### src/rtl/shutdown_supervisor.sv
// Multi-channel shutdown supervisor: debounced sticky per-channel shut-off flags,
// cooldown-then-acknowledge release, gated keep_driving and a saturating trip counter.
module shutdown_supervisor #(
   parameter int N_CH     = 4,
   parameter int DEBOUNCE = 3,
   parameter int COOLDOWN = 4
) (
   input  logic            clk,
   input  logic            areset,
   input  logic [N_CH-1:0] cpu_overheated,
   input  logic            clear,
   input  logic            arrived,
   input  logic            gas_tank_empty,
   output logic [N_CH-1:0] shut_off_computer,
   output logic            any_shutoff,
   output logic            keep_driving,
   output logic [7:0]      trip_count
);

   localparam int CNT_MAX = (DEBOUNCE > COOLDOWN) ? DEBOUNCE : COOLDOWN;
   localparam int CNT_W   = $clog2(CNT_MAX + 1);
   localparam logic [CNT_W:0]   DEB_V   = (CNT_W + 1)'(DEBOUNCE);
   localparam logic [CNT_W:0]   COOL_V  = (CNT_W + 1)'(COOLDOWN);
   localparam logic [CNT_W-1:0] CNT_ONE = CNT_W'(1);

   typedef enum logic [2:0] {
      ST_OK    = 3'd0,
      ST_PEND  = 3'd1,
      ST_TRIP  = 3'd2,
      ST_COOL  = 3'd3,
      ST_READY = 3'd4
   } ch_state_t;

   ch_state_t        state_p0  [N_CH];
   ch_state_t        state_nxt [N_CH];
   logic [CNT_W-1:0] cnt_p0    [N_CH];
   logic [CNT_W-1:0] cnt_nxt   [N_CH];
   logic [N_CH-1:0]  new_trip;
   logic [N_CH-1:0]  shut_off_nxt;
   logic [N_CH-1:0]  shut_off_p0;
   logic [4:0]       n_new;
   logic [7:0]       trip_count_p0;

   function automatic logic [7:0] sat8(input logic [8:0] s);
      return s[8] ? 8'hFF : s[7:0];
   endfunction

   // Next-state: per-channel FSM and count of channels newly tripping this edge
   always_comb begin
      logic [CNT_W:0] cnt_inc;
      n_new        = '0;
      new_trip     = '0;
      shut_off_nxt = '0;
      cnt_inc      = '0;
      for (int i = 0; i < N_CH; i++) begin
         state_nxt[i] = state_p0[i];
         cnt_nxt[i]   = cnt_p0[i];
         cnt_inc      = {1'b0, cnt_p0[i]} + {{CNT_W{1'b0}}, 1'b1};
         case (state_p0[i])
            ST_OK: begin
               if (cpu_overheated[i]) begin
                  if (DEBOUNCE == 1) begin
                     state_nxt[i] = ST_TRIP;
                     new_trip[i]  = 1'b1;
                     cnt_nxt[i]   = '0;
                  end else begin
                     state_nxt[i] = ST_PEND;
                     cnt_nxt[i]   = CNT_ONE;
                  end
               end
            end
            ST_PEND: begin
               if (!cpu_overheated[i]) begin
                  state_nxt[i] = ST_OK;
                  cnt_nxt[i]   = '0;
               end else if (cnt_inc == DEB_V) begin
                  state_nxt[i] = ST_TRIP;
                  new_trip[i]  = 1'b1;
                  cnt_nxt[i]   = '0;
               end else begin
                  cnt_nxt[i] = cnt_inc[CNT_W-1:0];
               end
            end
            ST_TRIP: begin
               if (!cpu_overheated[i]) begin
                  if (COOLDOWN == 1) begin
                     state_nxt[i] = ST_READY;
                     cnt_nxt[i]   = '0;
                  end else begin
                     state_nxt[i] = ST_COOL;
                     cnt_nxt[i]   = CNT_ONE;
                  end
               end
            end
            ST_COOL: begin
               if (cpu_overheated[i]) begin
                  state_nxt[i] = ST_TRIP;
                  cnt_nxt[i]   = '0;
               end else if (cnt_inc == COOL_V) begin
                  state_nxt[i] = ST_READY;
                  cnt_nxt[i]   = '0;
               end else begin
                  cnt_nxt[i] = cnt_inc[CNT_W-1:0];
               end
            end
            ST_READY: begin
               // A fresh overheat wins over a simultaneous acknowledge
               if (cpu_overheated[i]) begin
                  state_nxt[i] = ST_TRIP;
                  cnt_nxt[i]   = '0;
               end else if (clear) begin
                  state_nxt[i] = ST_OK;
                  cnt_nxt[i]   = '0;
               end
            end
            default: begin
               state_nxt[i] = ST_OK;
               cnt_nxt[i]   = '0;
            end
         endcase
         shut_off_nxt[i] = (state_nxt[i] == ST_TRIP) || (state_nxt[i] == ST_COOL) ||
                           (state_nxt[i] == ST_READY);
         n_new = n_new + {4'b0000, new_trip[i]};
      end
   end

   // State register stage: channel state, counters, flags and trip counter
   always_ff @(posedge clk or posedge areset) begin
      if (areset) begin
         for (int i = 0; i < N_CH; i++) begin
            state_p0[i] <= ST_OK;
            cnt_p0[i]   <= '0;
         end
         shut_off_p0   <= '0;
         trip_count_p0 <= '0;
      end else begin
         for (int i = 0; i < N_CH; i++) begin
            state_p0[i] <= state_nxt[i];
            cnt_p0[i]   <= cnt_nxt[i];
         end
         shut_off_p0   <= shut_off_nxt;
         trip_count_p0 <= sat8({1'b0, trip_count_p0} + {4'b0000, n_new});
      end
   end

   // Output decode
   always_comb begin
      any_shutoff  = |shut_off_p0;
      keep_driving = ~arrived & ~gas_tank_empty & ~any_shutoff;
   end

   assign shut_off_computer = shut_off_p0;
   assign trip_count        = trip_count_p0;

endmodule

### config.mk
export PLATFORM = asap7
export DESIGN_NAME = shutdown_supervisor
export DESIGN_NICKNAME = d
export VERILOG_FILES = /design/src/rtl/shutdown_supervisor.sv
export SDC_FILE = /design/constraint.sdc
export NUM_CORES = 1
export LEC_CHECK = 0
export BUFFER_PORTS_ARGS = -buffer_cell BUFx2_ASAP7_75t_R
export CORE_UTILIZATION = 40
export CORNER = TC
export CTS_BUF_LIST = BUFx8_ASAP7_75t_R
export DETAILED_ROUTE_END_ITERATION = 10
export PLACE_DENSITY = 0.59
export SETUP_SLACK_MARGIN = 40.0
export SLEW_MARGIN = 10
export SYNTH_ARGS = -nofsm -noshare
export SYNTH_HDL_FRONTEND = slang
export SYNTH_SLANG_ARGS = --single-unit
export TNS_END_PERCENT = 100
### constraint.sdc
# times in ps, capacitances in fF
create_clock -name clk -period 630 [get_ports clk]
set_input_delay 94.5 -clock clk [delete_from_list [all_inputs] [get_ports clk]]
set_output_delay 94.5 -clock clk [all_outputs]
set_load 1 [all_outputs]
After elaboration in Yosys (flattened, before gate mapping)

Index checks and enable logic that the tools add are counted.

Output and inout bits: 14
Logic and storage cells: 170
Bits in registers: 36
Input port bits: 9

Reduce and logical (&&, ||, !) cells: 17
$add $sub $neg: 8
Muxes and demuxes: 82
Bitwise gates (word level): 5
Equal/unequal tests: 48

Operator list:

| cell                                                                   | number |
|---|---|
| 3-bit two-way mux                                                      | 61 |
| 3-bit one-hot mux with 5 select lines                                  | 8 |
| 3-bit by 2-bit equality test with 1-bit output (second input constant) | 16 |
| 3-bit equality test (second input constant)                            | 8 |
| 3-bit by 1-bit adder with 4-bit output (second input constant)         | 4 |
| 4-bit by 2-bit equality test with 1-bit output (second input constant) | 4 |
| 4-bit by 3-bit equality test with 1-bit output (second input constant) | 4 |
| 2-bit inequality test (second input constant)                          | 8 |
| 3-bit by 1-bit equality test with 1-bit output (second input constant) | 4 |
| 3-bit logical NOT                                                      | 4 |
| 1-bit two-way mux                                                      | 12 |
| 3-bit inequality test (second input constant)                          | 4 |
| 3-bit AND reduction                                                    | 4 |
| 8-bit by 4-bit adder with 9-bit output                                 | 1 |
| 1-bit logical OR                                                       | 8 |
| 8-bit two-way mux                                                      | 1 |
| 3-bit by 1-bit adder with 4-bit output                                 | 1 |
| 4-bit OR reduction                                                     | 1 |
| 2-bit by 1-bit adder with 3-bit output                                 | 1 |
| 1-bit NOT                                                              | 3 |
| 1-bit by 1-bit adder with 2-bit output                                 | 1 |
| 1-bit bitwise AND                                                      | 2 |

Longest topological paths before layout

Depth in word-level cells: 10
Mapped depth: 12
Gate-level depth less buffers: 11

Worst setup path after synthesis

OpenSTA, ideal clock, no wires.

Path kind: in2reg
Start: input cpu_overheated[2]
End: register trip_count_p0[2], in the netlist trip_count[2]
Arrival: 471.6 ps
Path buffers: 1
Data required time: 601.4 ps
Library setup time: 28.6 ps
Stages: 11
Path slack: 129.8 ps
Path through: BUFx3 AND2x2 AND3x1 NAND2x1 FAx1 FAx1 FAx1 INVx1 OR3x1 OR4x1 NAND2x1

Cells in the longest elaborated chain, start to end: 6

RTL lines:

| element                                | line | text |
|---|---|---|
| start, declared                        | 10   | `input logic [N_CH-1:0] cpu_overheated,` |
| 1-bit two-way mux                      | 73   | `if (!cpu_overheated[i]) begin` |
| 1-bit two-way mux                      | 59   | `case (state_p0[i])` |
| 2-bit by 1-bit adder with 3-bit output | 123  | `n_new = n_new + {4'b0000, new_trip[i]};` |
| 3-bit by 1-bit adder with 4-bit output | 123  |  |
| 8-bit by 4-bit adder with 9-bit output | 142  | `trip_count_p0 <= sat8({1'b0, trip_count_p0} + {4'b0000, n_new});` |
| 8-bit two-way mux                      | 45   | `return s[8] ? 8'hFF : s[7:0];` |
| end signal, assigned                   | 142  |  |
| end, declared                          | 42   | `logic [7:0] trip_count_p0;` |

Every way passes these cells.
A chain may end at the register's enable or synchronous reset.

Worst setup path in the final report

Start: register state_p0[3] (netlist bit)
End: register trip_count_p0[3], in the netlist trip_count[3]

Cells in the longest elaborated chain, start to end: 6

RTL lines:

| element                                        | line | text |
|---|---|---|
| start, declared                                | 34   | `ch_state_t state_p0 [N_CH];` |
| start signal, assigned by index                | 138  | `state_p0[i] <= state_nxt[i];` |
| 3-bit by 1-bit equality test with 1-bit output | 59   |  |
| 1-bit two-way mux                              | 59   |  |
| 2-bit by 1-bit adder with 3-bit output         | 123  |  |
| 3-bit by 1-bit adder with 4-bit output         | 123  |  |
| 8-bit by 4-bit adder with 9-bit output         | 142  |  |
| 8-bit two-way mux                              | 45   |  |

Every way passes these cells.

==> implementation parameters <==
Parameter                              Value

Finish
  Antenna cells    0
  Post-Layout Cell Count    376
  Most common cell after layout, fill and taps aside    INVx1_ASAP7_75t_R
  Final nets    ~320
  Share of cells above drive strength 1    0.261
  Fin area    39.1 um^2
  Commonest cells after routing, fill and taps aside    INVx1_ASAP7_75t_R, DFFASRHQNx1_ASAP7_75t_R, TIEHIx1_ASAP7_75t_R
  Area Growth Syn to Fin    17.4%

Detailed routing
  Antenna-violating nets left    0
  Initial DRT Pass Iterations    3
  Avg WL per Cell    1.55 um
  Wire length reported by the detailed router    582 um
  Sum of routed wire segments on M2    237 um
  Post-route DRC violation count    0
  Initial DRC count    a little over 80
  Wire length on M3    just under 300 um
  Uppermost signal routing layer after detailed routing    M5
  M4 WL post-DR    between 30 and 40 um
  Routed via count divided by cell count    roughly 6.4
  Count of vias placed by the detailed router    roughly 2400

Min path
  Path class of the lowest-slack min-delay path    input pin to flip-flop

Critical path
  Biggest fanout along the worst timing path    5
  Cell with the biggest individual delay on the critical path    DFFASRHQNx1_ASAP7_75t_R
  Nature of the critical path startpoint    flip-flop
  Arrival time of the worst setup path    508 ps
  Cell-by-cell trace of the critical path    INVx1 > AND3x1 > NAND2x1 > FAx1 > FAx1 > FAx1 > INVx1 > OR3x1 > OR4x1 > NAND2x1
  Required @ worst endpoint    658 ps
  Most repeated library cell on the critical path    FAx1_ASAP7_75t_R
  Longest individual stage delay on the worst path    between 70 and 80 ps
  Critical path class    flip-flop to flip-flop
  Endpoint class of the critical path    flip-flop

STA
  Worst Max-Slew Pin Slew    108 ps
  Setup repair after global routing missed its margin    no
  Setup Total Neg Slack    0 ps
  Number of failing setup endpoints in the final timing report    0
  Minimum clock period after layout    480 ps
  Worst rel slew slack    0.663
  Setup clock skew after layout    around 2.8 ps
  Total count of hold-check failures in the final report    0
  Maximum clock rate    2080 MHz
  Tcrit/Tclk final    0.762
  Final number of max-transition violations    0

Pwr
  Switching power    138 uW
  Power density over the cells    about 9400 nW/um^2
  Switch share    0.376
  Combinational group share of total power    0.445
  Internal power    229 uW
  Clock share of power    0.164
  Overall power after layout    366 uW
  Leakage power figure    26.5 nW
  Flop pwr share    0.390
  IR Drop Worst-Case VDD    1910 uV

Clock tree
  Clock tree from TritonCTS    built
  Root Driver    BUFx8_ASAP7_75t_R
  Clock latency reported for the late side of the worst-skew pair    48 ps
  Setup Buffers After CTS    0
  CTS-repair resized insts    0
  CTS Hold Bufs    0
  Buffer levels on the longest clock path    2
  Clock buffers created by TritonCTS    5
  Count of H-tree levels built during CTS    2
  Number of sinks handled by clock tree synthesis    36
  Clock Pin Slew Worst Setup and Hold Paths    around 15 ps

Place
  Post-DP Area    ~38 um^2
  GP Congestion    approximately 0.55
  Inst Count DP    369
  Port Buffer Count    22
  Dpl hpwl    431 um

Global route
  Vias in the first global route    2215
  First-pass GRT wire length    972 um
  Tot GR Track Use    0.0601
  Grt total ovfl    0
  Pin count of the biggest net entering global routing    37

Floorplanning
  Die Y-Extent    11.1 um
  Total number of placement rows    33
  Core Box Area    80.8 um^2
  Die width    11.1 um
  Overall die area    124 um^2
  Initial Util    0.412
  Io pins    23

Logic synthesis
  Warnings from Yosys    1
  Flip-flop cell with the highest count after synthesis    DFFASRHQNx1_ASAP7_75t_R
  Mapped cell area    approximately 33 um^2
  Mean area per synthesized cell    ~0.13 um^2
  Cell count after synthesis    252
  Seq cells post-synth    36
  Share of async-settable or async-resettable flops after synthesis    1.00
  Sequential-to-total area share from yosys stat    0.410
  Number of distinct standard cells referenced by the synthesized netlist    34

Flow run
  Max-capacitance violation count    0

Outcome
  Status    finished, final reports clean
-- registers in the layout (all words and copies together), names as in the netlist --
register,flops
state_p0,12
cnt_p0,12
trip_count,8
shut_off_computer,4
-- power by group through the flow --
stage	clock network, mW	registers, mW	logic [mW]
after detailed placement	0	0.144	0.163
final	0.0603	0.143	0.163
after global placement	0	0.144	0.163
after global routing	0.0635	0.146	0.172
after floorplan	0	0.135	0.146
after CTS	0.0613	0.143	0.164
-- critical path, delay by kind of cell, from the launching register on --
kind / cells / cell delay, ps
fa+ha+maj: 3 / 155
buf+inv: 2 / 45
flops: 1 / 75
simple gates: 5 / 183
-- synthesized netlist by cell type, types with 3 or more instances --
cell type | count | share of area
NAND2x1_ASAP7_75t_R | 13 | 0.034
OAI21x1_ASAP7_75t_R | 3 | 0.011
OA211x2_ASAP7_75t_R | 12 | 0.042
OA21x2_ASAP7_75t_R | 12 | 0.037
FAx1_ASAP7_75t_R | 3 | 0.018
OR2x2_ASAP7_75t_R | 5 | 0.013
DFFASRHQNx1_ASAP7_75t_R | 36 | 0.41
NOR2x1_ASAP7_75t_R | 11 | 0.029
INVx1_ASAP7_75t_R | 46 | 0.060
BUFx3_ASAP7_75t_R | 4 | 0.011
AOI21x1_ASAP7_75t_R | 3 | 0.011
AO21x1_ASAP7_75t_R | 16 | 0.042
XNOR2x2_ASAP7_75t_R | 6 | 0.029
AND3x1_ASAP7_75t_R | 18 | 0.047
BUFx2_ASAP7_75t_R | 3 | 0.0066
AND2x2_ASAP7_75t_R | 10 | 0.026
AND4x1_ASAP7_75t_R | 9 | 0.028
OR3x1_ASAP7_75t_R | 10 | 0.026
OR4x1_ASAP7_75t_R | 13 | 0.040
-- kinds of logic after synthesis --
family          Yosys count  share of synthesized area
fa+ha+maj                 4                     0.0223
flops                    36                      0.410
xor+xnor                  8                     0.0390
other cells               1                    0.00131
compound gates           53                      0.172
simple gates             96                      0.275
buf+inv                  54                     0.0801
-- path summary, 6_finish.rpt --
check                      slack [ps]               from            end  depth (start not counted)
min in group asynchronous          83             areset     cnt_p0[11]                          3
max in group asynchronous         518             areset  trip_count[1]                          3
min reg2reg                        71      trip_count[4]  trip_count[4]                          1
min                                69  cpu_overheated[3]    state_p0[2]                          2
max                               150        state_p0[3]  trip_count[3]                         10
max reg2reg                       150        state_p0[3]  trip_count[3]                         10
-- metal layers --
layer / GRT usage / vias up
M4: 0.0186 / 24
M1: - / 932
M5: 0.0217 / 0
M2: 0.138 / 1334
M6: 0 / 0
M3: 0.116 / 99
M7: 0 / -
-- through the flow --
| step | hold WS [ps] | util | setup WS [ps] |
|---|---|---|---|
| after detailed placement | 72.4 | 0.469 | 102 |
| after global routing | 68.5 | 0.484 | 124 |
| final | 68.5 | 0.484 | 150 |
| after CTS | 68.2 | 0.484 | 145 |
| after floorplan | 67.3 | - | 130 |
| after global placement | 71.3 | 0.469 | 109 |
-- layout make-up --
cell class	count	area [um^2]
sequential	36	13.6
fill	453	41.7
tie	36	1.57
timing repair buffer	23	1.69
inverter	47	2.10
clock buffer	7	1.22
tap	66	1.92
multi-input combinational	161	16.9
Note: power is estimated with default switching activity, not from simulation.
